<file path="src/rtl/pipeline_control_pkg.sv">
// pipeline_control_pkg
// Shared constants for the pipeline stall/flush controller.
// Contents: stage indices into the stall vector, the four RUN-state stall
// encodings, stall enable/disable levels, and the controller state encoding.
package pipeline_control_pkg;

    localparam int unsigned STAGE_PC  = 0;
    localparam int unsigned STAGE_IF  = 1;
    localparam int unsigned STAGE_ID  = 2;
    localparam int unsigned STAGE_EX  = 3;
    localparam int unsigned STAGE_MEM = 4;
    localparam int unsigned STAGE_WB  = 5;

    localparam int unsigned STALL_W = 6;

    // The oldest stalled stage is the first one that bubbles, so every younger
    // stage must hold with it.
    localparam logic [STALL_W-1:0] STALL_MEM  = 6'b011111;
    localparam logic [STALL_W-1:0] STALL_EX   = 6'b001111;
    localparam logic [STALL_W-1:0] STALL_ID   = 6'b000111;
    localparam logic [STALL_W-1:0] STALL_NONE = 6'b000000;

    localparam logic STALL_ENABLE  = 1'b1;
    localparam logic STALL_DISABLE = 1'b0;

    typedef enum logic [1:0] {
        ST_RUN    = 2'd0,
        ST_EXCEPT = 2'd1,
        ST_FLUSH  = 2'd2
    } pc_state_t;

endpackage

</file>
<file path="src/rtl/pipeline_control_stall_watchdog.sv">
// pipeline_control_stall_watchdog
// Memory-stall watchdog: counts consecutive enabled cycles with the count
// condition true and emits a one-cycle pulse once STALL_TIMEOUT of them have
// been seen, then starts over.
// Ports:
//   i_clock      clock
//   i_reset      synchronous, active-high
//   i_enable     controller is in RUN
//   i_count_cond MEM stall request without an exception
//   o_timeout    registered one-cycle pulse
// Parameter STALL_TIMEOUT: 2..65535.
module pipeline_control_stall_watchdog #(
    parameter int unsigned STALL_TIMEOUT = 1024
) (
    input  logic i_clock,
    input  logic i_reset,
    input  logic i_enable,
    input  logic i_count_cond,
    output logic o_timeout
);

    localparam logic [15:0] TERMINAL = 16'(STALL_TIMEOUT - 1);

    logic [15:0] r_count;
    logic        r_timeout;

    always_ff @(posedge i_clock) begin
        if (i_reset) begin
            r_count   <= '0;
            r_timeout <= 1'b0;
        end else if (i_enable && i_count_cond) begin
            if (r_count == TERMINAL) begin
                r_count   <= '0;
                r_timeout <= 1'b1;
            end else begin
                r_count   <= r_count + 16'd1;
                r_timeout <= 1'b0;
            end
        end else begin
            r_count   <= '0;
            r_timeout <= 1'b0;
        end
    end

    assign o_timeout = r_timeout;

endmodule

</file>
<file path="src/rtl/pipeline_control.sv">
// pipeline_control
// Central stall/flush controller for the six-stage pipeline (PC IF ID EX MEM WB).
// Merges per-stage stall requests into the stall vector, sequences a two-cycle
// exception flush with PC redirect, counts stalled cycles (saturating) and
// optionally runs a memory-stall watchdog.
// Build option: define PIPELINE_CONTROL_STALL_TIMEOUT_EN to build the watchdog;
// otherwise stall_timeout is tied low and STALL_TIMEOUT is unused.
// Ports:
//   clock, reset                 clock and synchronous active-high reset
//   stall_request_id/ex/mem      per-stage hold requests
//   exception_valid/target       exception from MEM and its handler address
//   stall[5:0]                   combinational per-stage stall vector
//   flush                        clear all latches (registered state)
//   new_program_counter[31:0]    redirect address, valid while flush=1
//   stall_timeout                one-cycle watchdog pulse
//   stall_cycles[31:0]           saturating count of cycles with stall[0]=1
module pipeline_control
    import pipeline_control_pkg::*;
#(
    parameter int unsigned STALL_TIMEOUT = 1024
) (
    input  logic        clock,
    input  logic        reset,
    input  logic        stall_request_id,
    input  logic        stall_request_ex,
    input  logic        stall_request_mem,
    input  logic        exception_valid,
    input  logic [31:0] exception_target,
    output logic [5:0]  stall,
    output logic        flush,
    output logic [31:0] new_program_counter,
    output logic        stall_timeout,
    output logic [31:0] stall_cycles
);

    pc_state_t          r_state;
    pc_state_t          w_next_state;
    logic [STALL_W-1:0] w_stall;
    logic               w_capture;
    logic [31:0]        r_target;
    logic [31:0]        r_stall_cycles;

    always_ff @(posedge clock) begin
        if (reset) begin
            r_state <= ST_RUN;
        end else begin
            r_state <= w_next_state;
        end
    end

    always_comb begin
        w_next_state = r_state;
        w_stall      = STALL_NONE;
        w_capture    = 1'b0;
        case (r_state)
            ST_RUN: begin
                // An exception holds the front end and bubbles the excepting
                // instruction into WB so it never writes back.
                if (exception_valid) begin
                    w_stall      = STALL_MEM;
                    w_capture    = 1'b1;
                    w_next_state = ST_EXCEPT;
                end else if (stall_request_mem) begin
                    w_stall = STALL_MEM;
                end else if (stall_request_ex) begin
                    w_stall = STALL_EX;
                end else if (stall_request_id) begin
                    w_stall = STALL_ID;
                end
            end
            ST_EXCEPT: w_next_state = ST_FLUSH;
            ST_FLUSH:  w_next_state = ST_RUN;
            default:   w_next_state = ST_RUN;
        endcase
        if (reset) begin
            w_stall   = STALL_NONE;
            w_capture = 1'b0;
        end
    end

    always_ff @(posedge clock) begin
        if (reset) begin
            r_target <= '0;
        end else if (w_capture) begin
            r_target <= exception_target;
        end
    end

    always_ff @(posedge clock) begin
        if (reset) begin
            r_stall_cycles <= '0;
        end else if ((w_stall[STAGE_PC] == STALL_ENABLE) && (r_stall_cycles != 32'hFFFF_FFFF)) begin
            r_stall_cycles <= r_stall_cycles + 32'd1;
        end
    end

    assign stall               = w_stall;
    assign flush               = (r_state == ST_EXCEPT);
    assign new_program_counter = r_target;
    assign stall_cycles        = r_stall_cycles;

`ifdef PIPELINE_CONTROL_STALL_TIMEOUT_EN
    logic w_wd_enable;
    logic w_wd_count_cond;

    assign w_wd_enable     = (r_state == ST_RUN);
    assign w_wd_count_cond = stall_request_mem && !exception_valid;

    pipeline_control_stall_watchdog #(
        .STALL_TIMEOUT(STALL_TIMEOUT)
    ) u_stall_watchdog (
        .i_clock     (clock),
        .i_reset     (reset),
        .i_enable    (w_wd_enable),
        .i_count_cond(w_wd_count_cond),
        .o_timeout   (stall_timeout)
    );
`else
    assign stall_timeout = STALL_DISABLE;
`endif

endmodule
</file>
<file path="config.mk">
export PLATFORM = ihp-sg13g2
export DESIGN_NAME = pipeline_control
export DESIGN_NICKNAME = d
export VERILOG_FILES = /design/src/rtl/pipeline_control_pkg.sv /design/src/rtl/pipeline_control_stall_watchdog.sv /design/src/rtl/pipeline_control.sv
export SDC_FILE = /design/constraint.sdc
export NUM_CORES = 1
export LEC_CHECK = 0
export ABC_CLOCK_PERIOD_IN_PS = 2500
export BUFFER_PORTS_ARGS = -buffer_cell sg13g2_buf_1
export CORE_AREA = 18 18 112 162
export CTS_BUF_LIST = sg13g2_buf_2
export CTS_CLUSTER_SIZE = 8
export DETAILED_ROUTE_END_ITERATION = 12
export DIE_AREA = 0 0 130 180
export PLACE_DENSITY = 0.7
export SYNTH_ARGS = -nofsm -noshare
export SYNTH_HDL_FRONTEND = slang
export SYNTH_SLANG_ARGS = --single-unit
</file>
<file path="constraint.sdc">
create_clock -name clock -period 2.5 [get_ports clock]
set_input_delay 0.375 -clock clock [delete_from_list [all_inputs] [get_ports clock]]
set_output_delay 0.375 -clock clock [all_outputs]
set_load 0.05 [all_outputs]
</file>
==> results of run 1 <==
sequential cells by signal, summed over array words and instances (netlist names):
name	cells
new_program_counter	32
r_state	2
stall_cycles	32
layout make-up:
class / instances / area share
tie cells: 68 / 0.0667
clock buffers: 17 / 0.0208
clock inverters: 14 / 0.0103
inverters: 14 / 0.0103
repair buffers: 129 / 0.127
multi-input cells: 256 / 0.328
flip-flops and latches: 66 / 0.437
worst register-to-register path, stage delays in order (launching register included):
cell,delay [ns]
dfrbpq_1,0.26
nand4_1,0.20
or4_1,0.32
buf_1,0.16
nor2_2,0.15
buf_1,0.20
nor3_1,0.10
mux2_1,0.14
power breakdown:
part	switching (mW)	internal (mW)
sequential	0.00995	1.45
combinational	0.119	0.0373
clock	0.255	0.149
per-stage QoR:
stage          setup slack, ns  cell area [um2]
2_1_floorplan            0.887             6410
3_3_place_gp             0.869             7170
3_5_place_dp             0.837             7170
4_1_cts                  0.864             7400
5_1_grt                  0.722             7400
6_report                 0.856             7400
synthesized netlist by cell type (all sizes together) (5+ instances only):
cell type / instances
nand2: 75
dfrbpq: 66
a21oi: 48
nor2: 26
buf: 22
nor2b: 15
inv: 14
nor3: 14
mux2: 13
o21ai: 11
nand4: 10
nor4: 9
nand3: 8
and2: 6
or3: 5
how the worst max path moves through the flow:
stage | to | cells past startpoint | slack, ns | startpoint
after floorplan | stall_cycles[24] | 6 | 0.89 | reset
after global placement | stall_cycles[19] | 6 | 0.87 | reset
after detailed placement | stall_cycles[17] | 6 | 0.84 | reset
after CTS | stall_cycles[6] | 6 | 0.86 | stall_cycles[17]
after global routing | stall_cycles[7] | 6 | 0.72 | stall_cycles[17]
final | stall_cycles[22] | 7 | 0.86 | stall_cycles[17]
logic make-up after synthesis:
kind of cell | share of synthesized area
flops | 0.545
simple gates | 0.270
other cells | 0.00245
compound gates | 0.0951
xor+xnor | 0.00489
buf+inv | 0.0428
mux | 0.0398
per-layer routing:
layer | GRT usage | up-vias | share of wire
Metal1 | - | 1602 | -
Metal2 | 0.197 | 1253 | 0.57
Metal3 | 0.103 | 52 | 0.39
Metal4 | 0.00555 | 0 | 0.034
Metal5 | 0 | - | 0
==> run_results.csv, run 1 <==
group,metric,value,unit
synthesis,netlist_area,0.00593,mm2
worst_setup_path,cp.required,2.71,ns
worst_hold_path,hold_start,"exception_target[16]",
finish,final_common_cell,"buf_1",
placement,io_buffers,107,
finish,regArea,0.00323,mm2
clock_network,cts_root_buffer,"buf_2",
floorplanning,ios,110,
worst_setup_path,path_cells,"nand4_1, or4_1, buf_1, nor2_2, buf_1, nor3_1, mux2_1",
global_routing,grt_pass1_vias,2963,
route,drt_drc_violations_left,0,
worst_setup_path,start_kind,"flop",
global_routing,grt_max_degree,17,
worst_setup_path,worstPathMaxFanout,8,
floorplanning,core,0.0131,mm2
route,wl_metal2,7070,um
finish,final_nets,590,
finish,fill_cells,755,
synthesis,syn_avg_cell_area,16.5,um2
worst_setup_path,cp_slowest_cell,"or4_1",
floorplanning,rows,37,
worst_hold_path,min_to,"new_program_counter[16]",
timing,relSlewSlack,0.826,
clock_network,hold_buffers,0,
route,drtPass1Iterations,4,
worst_setup_path,crit_family,"simple AND/OR/NAND/NOR gates",
timing,tns,0,ns
worst_setup_path,cp-end-kind,"flop",
finish,syn2layout_area_growth,24.7,%
synthesis,ys_top_cells_by_area,"dfrbpq_1, nand2_1, a21oi_1",
floorplanning,tap_cells,0,
floorplanning,initial_core_util,0.453,
timing,slew_violations,0,
worst_setup_path,rr_endpoint,"stall_cycles[22]",
status,outcome,"finished with violations",
clock_network,clk_latency,0.33,ns
placement,hpwl,9920,um
global_routing,grt_overflow,0,
timing,fin_crit,1.64,ns
synthesis,synth.distinct_cells,30,
route,drt_iter0_drc,196,
timing,rsz0062_at_grt,"no",
pwr,cellPowerDensity,273,mW/mm2
worst_setup_path,timing.critical_path.buf_inv,2,
route,vias_per_cell,5.15,
finish,diodes,0,
worst_setup_path,arrival,1.86,ns
synthesis,synth_top_area_frac,0.545,
floorplanning,die_h,180,um
timing,setup_violations,0,
finish,utilization,0.565,
pwr,max-vdd-ir-drop,1.88,mV
worst_setup_path,worstReg2RegStart,"stall_cycles[17]",
finish,multi_input_area,0.00243,mm2
clock_network,cts_setup_buffers,0,
global_routing,grt_usage,0.0732,
worst_setup_path,crit_type,"flop to flop",
placement,place.gp.congestion,0.540,
route,wl_metal4,423,um
clock_network,cts_sinks,66,
worst_setup_path,cpPeakStageDelay,0.32,ns
clock_network,cts_tree,"done",
worst_hold_path,whs_path_depth,3,
finish,stdcell_count,564,
floorplanning,die_w,130,um
synthesis,seq_area_frac_synth,0.545,
synthesis,synth_top_cell_by_area,"dfrbpq_1",
route,drt-total-wl,12300,um
timing,skew,0.0106,ns
clock_network,clock_path_buffers,2,
timing,post-route-period-util,0.658,
worst_setup_path,cpMostUsedCell,"buf_1",
timing,hold_viol,0,
timing,max_freq,608,MHz
status,violations,"max-fanout violations",
synthesis,ys.flop_type,"dfrbpq_1",
route,num_vias,2907,
pwr,total_power,2.02,mW
synthesis,yosysWarnings,1,
finish,final_cell_mix,"buf_1, nand2_1, dfrbpq_1, tiehi, a21oi_1",
clock_network,cts_resized,0,
pwr,leakagePower,374,nW
timing,tightest_slew,0.436,ns
clock_network,cts_inserted_buffers,17,
timing,fanout_violations,1,
timing,holdWs,0.210,ns
worst_setup_path,r2r_cells,7,
route,metal3WireLength,4830,um
global_routing,antenna_found_initial,0,
clock_network,clk_pin_slew_worst_paths,0.07,ns
clock_network,cts_max_level,4,
synthesis,netlist_instances,360,
finish,drive_gt1_frac,0.0426,
route,final_antenna_net_count,0,
global_routing,grt_pass1_wl,19100,um
placement,dp_cells,533,
synthesis,ys_seq_elements,66,
job,drv_cap,0,
route,wl_per_cell,21.9,um
worst_hold_path,min_path_type,"primary input to flop",
worst_setup_path,reg2reg_slack,0.86,ns
floorplanning,die_area,0.0234,mm2
Note: power is estimated with default switching activity, not from simulation.
==> inputs of run 2 (changes only) <==
Settings changed: ABC_CLOCK_PERIOD_IN_PS 2500 to 1570.
Clock period 2.5 ns to 1.57 ns, I/O delays scaled along.
==> run 2 against run 1 <==
Sequential share of layout area decreased by 0.91 points; worst hold slack worse by 0.14 ns; flip-flop and latch count stayed put; setup slack worse by 0.77 ns; design area grew 2.1%; via count up 2.6%; clock skew increased by 0.00088 ns; wire length rose by 2.8%; the run still ends with max-fanout violations unresolved.
==> run_results.csv, run 2 (synthesis results as in run 1) <==
group,metric,value,unit
route,drtPass1Iterations,4,
finish,syn2layout_area_growth,27.4,%
clock_network,clock_path_buffers,2,
pwr,max-vdd-ir-drop,4.25,mV
global_routing,grt_pass1_vias,3047,
pwr,pwr-share-seq,0.719,
timing,hold_viol,0,
route,vias_per_cell,5.18,
route,drt_drc_violations_left,0,
worst_setup_path,cpPeakStageDelay,0.24,ns
pwr,p_sw_frac,0.189,
finish,final_nets,602,
placement,hpwl,10300,um
route,drt-total-wl,12700,um
floorplanning,rows,37,
clock_network,cts_sinks,66,
placement,dp_worst_setup_slack,0.0670,ns
clock_network,clk_pin_slew_worst_paths,0.07,ns
finish,drive_gt1_frac,0.0538,
timing,tightest_slew,0.388,ns
global_routing,grt_overflow,0,
pwr,leakagePower,361,nW
finish,final_common_cell,"buf_1",
timing,slew_violations,0,
timing,fanout_violations,1,
worst_setup_path,arrival,1.70,ns
global_routing,grt_usage,0.0770,
clock_network,clk_latency,0.33,ns
finish,final_cell_mix,"buf_1, nand2_1, dfrbpq_1, tiehi, a21oi_1",
route,wl_per_cell,22.0,um
pwr,p_comb_frac,0.084,
floorplanning,core,0.0131,mm2
timing,fin_crit,1.48,ns
worst_hold_path,whs_path_depth,3,
floorplanning,die_w,130,um
placement,place.gp.congestion,0.540,
timing,max_freq,675,MHz
floorplanning,initial_core_util,0.453,
clock_network,cts_max_level,4,
floorplanning,ios,110,
status,outcome,"finished with violations",
timing,relSlewSlack,0.845,
worst_setup_path,crit_type,"flop to flop",
finish,diodes,0,
route,drt_iter0_drc,187,
worst_setup_path,r2r_cells,7,
global_routing,grt_pass1_wl,20000,um
worst_setup_path,worstPathMaxFanout,7,
worst_setup_path,start_kind,"flop",
worst_setup_path,path_cells,"nand4_1, buf_2, or4_1, buf_1, nor4_2, mux2_1, nor2b_1",
worst_setup_path,cp_slowest_cell,"or4_1",
timing,setup_ws,0.0891,ns
placement,io_buffers,107,
route,final_antenna_net_count,0,
floorplanning,tap_cells,0,
clock_network,cts_inserted_buffers,17,
floorplanning,die_area,0.0234,mm2
status,violations,"max-fanout violations",
pwr,cellPowerDensity,428,mW/mm2
clock_network,cts_tree,"done",
finish,utilization,0.577,
worst_hold_path,min_path_type,"primary input to flop",
pwr,power.internal,2.62,mW
timing,post-route-period-util,0.943,
global_routing,grt_max_degree,17,
timing,setup_violations,0,
pwr,p_switching,0.610,mW
pwr,clock_power_share,0.197,
route,num_vias,2984,
job,drv_cap,0,
global_routing,antenna_found_initial,0,
clock_network,cts_root_buffer,"buf_2",
worst_setup_path,cp.required,1.79,ns
timing,skew,0.0115,ns
floorplanning,die_h,180,um
worst_setup_path,cp-end-kind,"flop",
## run 2: timing repair
action	4_1_cts	5_1_grt
hold buffers	0	0
resized for setup	0	2
setup buffers	0	1
setup endpoints to repair	0	15
hold endpoints to repair	0	0
## run 2: metal layers
metal,part of all wire,routed length [um],vias to the layer above,track usage
Metal1,-,-,1628,-
Metal2,0.57,7280,1280,0.211
Metal3,0.38,4770,70,0.105
Metal4,0.048,607,6,0.00674
Metal5,0.00055,7,-,0
## run 2: worst max-delay path: cells and delay by family, from the launching register on
family	cells	cell delay, ns
buffers and inverters	2	0.30
DFF	1	0.23
and+or+nand+nor	4	0.65
muxes	1	0.20
## run 2: power by group through the flow
stage / logic (mW) / registers [mW] / clock network, mW
after global placement: 0.267 / 2.36 / 0
after CTS: 0.270 / 2.32 / 0.667
final: 0.271 / 2.32 / 0.638
after detailed placement: 0.270 / 2.36 / 0
after global routing: 0.296 / 2.32 / 0.746
after floorplan: 0.113 / 2.43 / 0
## run 2: stage by stage
stage / TNS, ns / hold slack [ns] / instances / instance area [um2] / total power [mW]
floorplan: 0 / 0.341 / 426 / 6410 / 2.54
global placement: 0 / 0.284 / 544 / 7310 / 2.63
detailed placement: 0 / 0.289 / 544 / 7310 / 2.63
CTS: 0 / 0.0475 / 575 / 7540 / 3.26
global route: -0.0572 / 0.00757 / 576 / 7560 / 3.36
finish: 0 / 0.0723 / 576 / 7560 / 3.23
## run 2: final cells by class
cell class,instances,area [um2]
clock buffer,17,154
tie,68,494
multi-input combinational,256,2430
timing repair buffer,141,1090
clock inverter,14,76.2
inverter,14,76.2
fill,770,5530
sequential,66,3230
## run 2: final timing paths
check        slack, ns                 endpoint                     from
min reg2reg       0.30  new_program_counter[11]  new_program_counter[11]
min               0.07  new_program_counter[23]     exception_target[23]
max reg2reg       0.09         stall_cycles[30]         stall_cycles[18]
max               0.09         stall_cycles[30]         stall_cycles[18]
==> inputs of run 3 (changes only) <==
Settings changed: ABC_CLOCK_PERIOD_IN_PS 1570 to 1500, CORE_AREA 18 18 112 162 to 18 18 113 163, DIE_AREA 0 0 130 180 to 0 0 131 181, PLACE_DENSITY 0.7 to 0.69.
Clock period 1.57 ns to 1.5 ns, I/O delays scaled along.
==> run 3 against run 2 <==
Register-to-register slack about the same; via count rose by 3.6%; clock power increased by 6.7%; sequential power up 5%; cell count is 4.5% higher; core utilization rose by 0.41 points; design area up 4.5%; maximum frequency is 5.3% higher; critical path depth shrank 1; wire length rose by 4.8%; global-route usage grew 0.20 points; the run still ends with max-fanout violations unresolved; first-iteration DRC count up 14%.
==> run_results.csv, run 3 (synthesis results as in run 1) <==
group,metric,value,unit
clock_network,clk_pin_slew_worst_paths,0.07,ns
worst_setup_path,worstPathMaxFanout,7,
timing,slew_violations,0,
pwr,max-vdd-ir-drop,4.50,mV
clock_network,cts_max_level,4,
global_routing,antenna_found_initial,0,
status,outcome,"finished with violations",
worst_setup_path,crit_family,"simple AND/OR/NAND/NOR gates",
placement,dp_worst_setup_slack,0.0349,ns
finish,regArea,0.00323,mm2
finish,diodes,0,
route,num_vias,3091,
route,wl_per_cell,22.1,um
worst_setup_path,crit_type,"flop to flop",
global_routing,grt_pass1_vias,3049,
timing,setup_ws,0.0939,ns
floorplanning,rows,38,
finish,final_nets,628,
finish,final_cell_mix,"buf_1, nand2_1, dfrbpq_1, tiehi, a21oi_1",
global_routing,grt_max_degree,17,
clock_network,cts_sinks,66,
worst_setup_path,crit_cells,6,
timing,hold_viol,0,
worst_setup_path,cp.required,1.73,ns
route,vias_per_cell,5.13,
floorplanning,core,0.0136,mm2
worst_setup_path,cp-end-kind,"flop",
route,wl_metal4,375,um
timing,skew,0.0108,ns
worst_setup_path,r2r_cells,6,
pwr,cellPowerDensity,434,mW/mm2
floorplanning,ios,110,
worst_setup_path,cpPeakStageDelay,0.24,ns
clock_network,clock_path_buffers,2,
floorplanning,die_w,131,um
worst_setup_path,worstReg2RegStart,"r_state[0]",
worst_setup_path,cp_slowest_cell,"nor4_1",
worst_setup_path,timing.critical_path.buf_inv,1,
finish,final_area,0.00790,mm2
floorplanning,initial_core_util,0.437,
global_routing,grt_usage,0.0790,
placement,hpwl,10600,um
job,drv_cap,0,
floorplanning,tap_cells,0,
finish,drive_gt1_frac,0.0548,
floorplanning,die_h,181,um
route,drt_drc_violations_left,0,
worst_setup_path,start_kind,"flop",
global_routing,grt_overflow,0,
timing,relSlewSlack,0.842,
global_routing,grt_pass1_wl,20400,um
finish,multi_input_area,0.00243,mm2
placement,io_buffers,107,
finish,utilization,0.581,
floorplanning,die_area,0.0237,mm2
route,drt-total-wl,13300,um
timing,max_freq,711,MHz
route,wl_metal2,8130,um
worst_setup_path,arrival,1.63,ns
pwr,leakagePower,377,nW
timing,setup_violations,0,
route,drtPass1Iterations,4,
clock_network,clk_latency,0.34,ns
placement,placed_area,0.00738,mm2
timing,post-route-period-util,0.937,
clock_network,cts_tree,"done",
clock_network,cts_inserted_buffers,17,
route,metal3WireLength,4780,um
worst_setup_path,critPathLaunch,"r_state[0]",
worst_hold_path,min_path_type,"primary input to flop",
route,final_antenna_net_count,0,
route,drt_iter0_drc,213,
status,violations,"max-fanout violations",
finish,syn2layout_area_growth,33.1,%
worst_hold_path,hold_start,"exception_target[11]",
timing,tightest_slew,0.396,ns
timing,holdWs,0.0432,ns
finish,fill_cells,790,
timing,tns,0,ns
placement,place.gp.congestion,0.562,
clock_network,cts_root_buffer,"buf_2",
worst_hold_path,whs_path_depth,3,
worst_setup_path,path_cells,"or3_1, buf_1, nor4_2, nand2_2, nor4_1, mux2_1",
finish,final_common_cell,"buf_1",
timing,fin_crit,1.41,ns
timing,fanout_violations,1,
run 3: cell count changes in the layout (fill, tap and decap cells not counted), sizes merged:
cell         previous run  this run
buf                   158       169
dlygate4sd3             0        15
run 3: worst min-delay path, stage by stage:
cell,delay [ns]
buf_1,0.05
nand2_1,0.03
a21oi_1,0.05
run 3: where the power goes:
group | switching [mW] | total [mW] | internal (mW)
Combinational | 0.212 | 0.313 | 0.101
Clock | 0.432 | 0.681 | 0.248
Sequential | 0.0146 | 2.43 | 2.42
Total | 0.659 | 3.43 | 2.77
run 3: path summary, 6_finish.rpt:
path / slack [ns] / endpoint
max: 0.09 / stall_cycles[19]
min: 0.04 / new_program_counter[11]
max reg2reg: 0.09 / stall_cycles[19]
min reg2reg: 0.30 / new_program_counter[16]
run 3: layer usage:
metal,share of wire,track usage,vias up
Metal1,-,-,1680
Metal2,0.61,0.232,1362
Metal3,0.36,0.0998,49
Metal4,0.028,0.00237,0
Metal5,0,0,-
run 3: stage by stage:
| stage | total power [mW] | instances |
|---|---|---|
| floorplan | 2.66 | 426 |
| global placement | 2.75 | 552 |
| detailed placement | 2.76 | 552 |
| CTS | 3.42 | 583 |
| global route | 3.56 | 602 |
| finish | 3.43 | 602 |
run 3: area by class of cell:
type / instances / area share
tie: 68 / 0.0625
inverter: 14 / 0.00965
clock buffer: 17 / 0.0195
clock inverter: 14 / 0.00965
timing repair buffer: 167 / 0.182
multi-input combinational: 256 / 0.308
sequential: 66 / 0.409
run 3: timing repair:
| item | in CTS | in global routing |
|---|---|---|
| gates resized for setup | 0 | 2 |
| setup buffers | 0 | 4 |
| hold buffers | 0 | 15 |
| endpoints found under the hold margin | 0 | 15 |
| pin swaps | 0 | 4 |
| endpoints found under the setup margin | 2 | 9 |
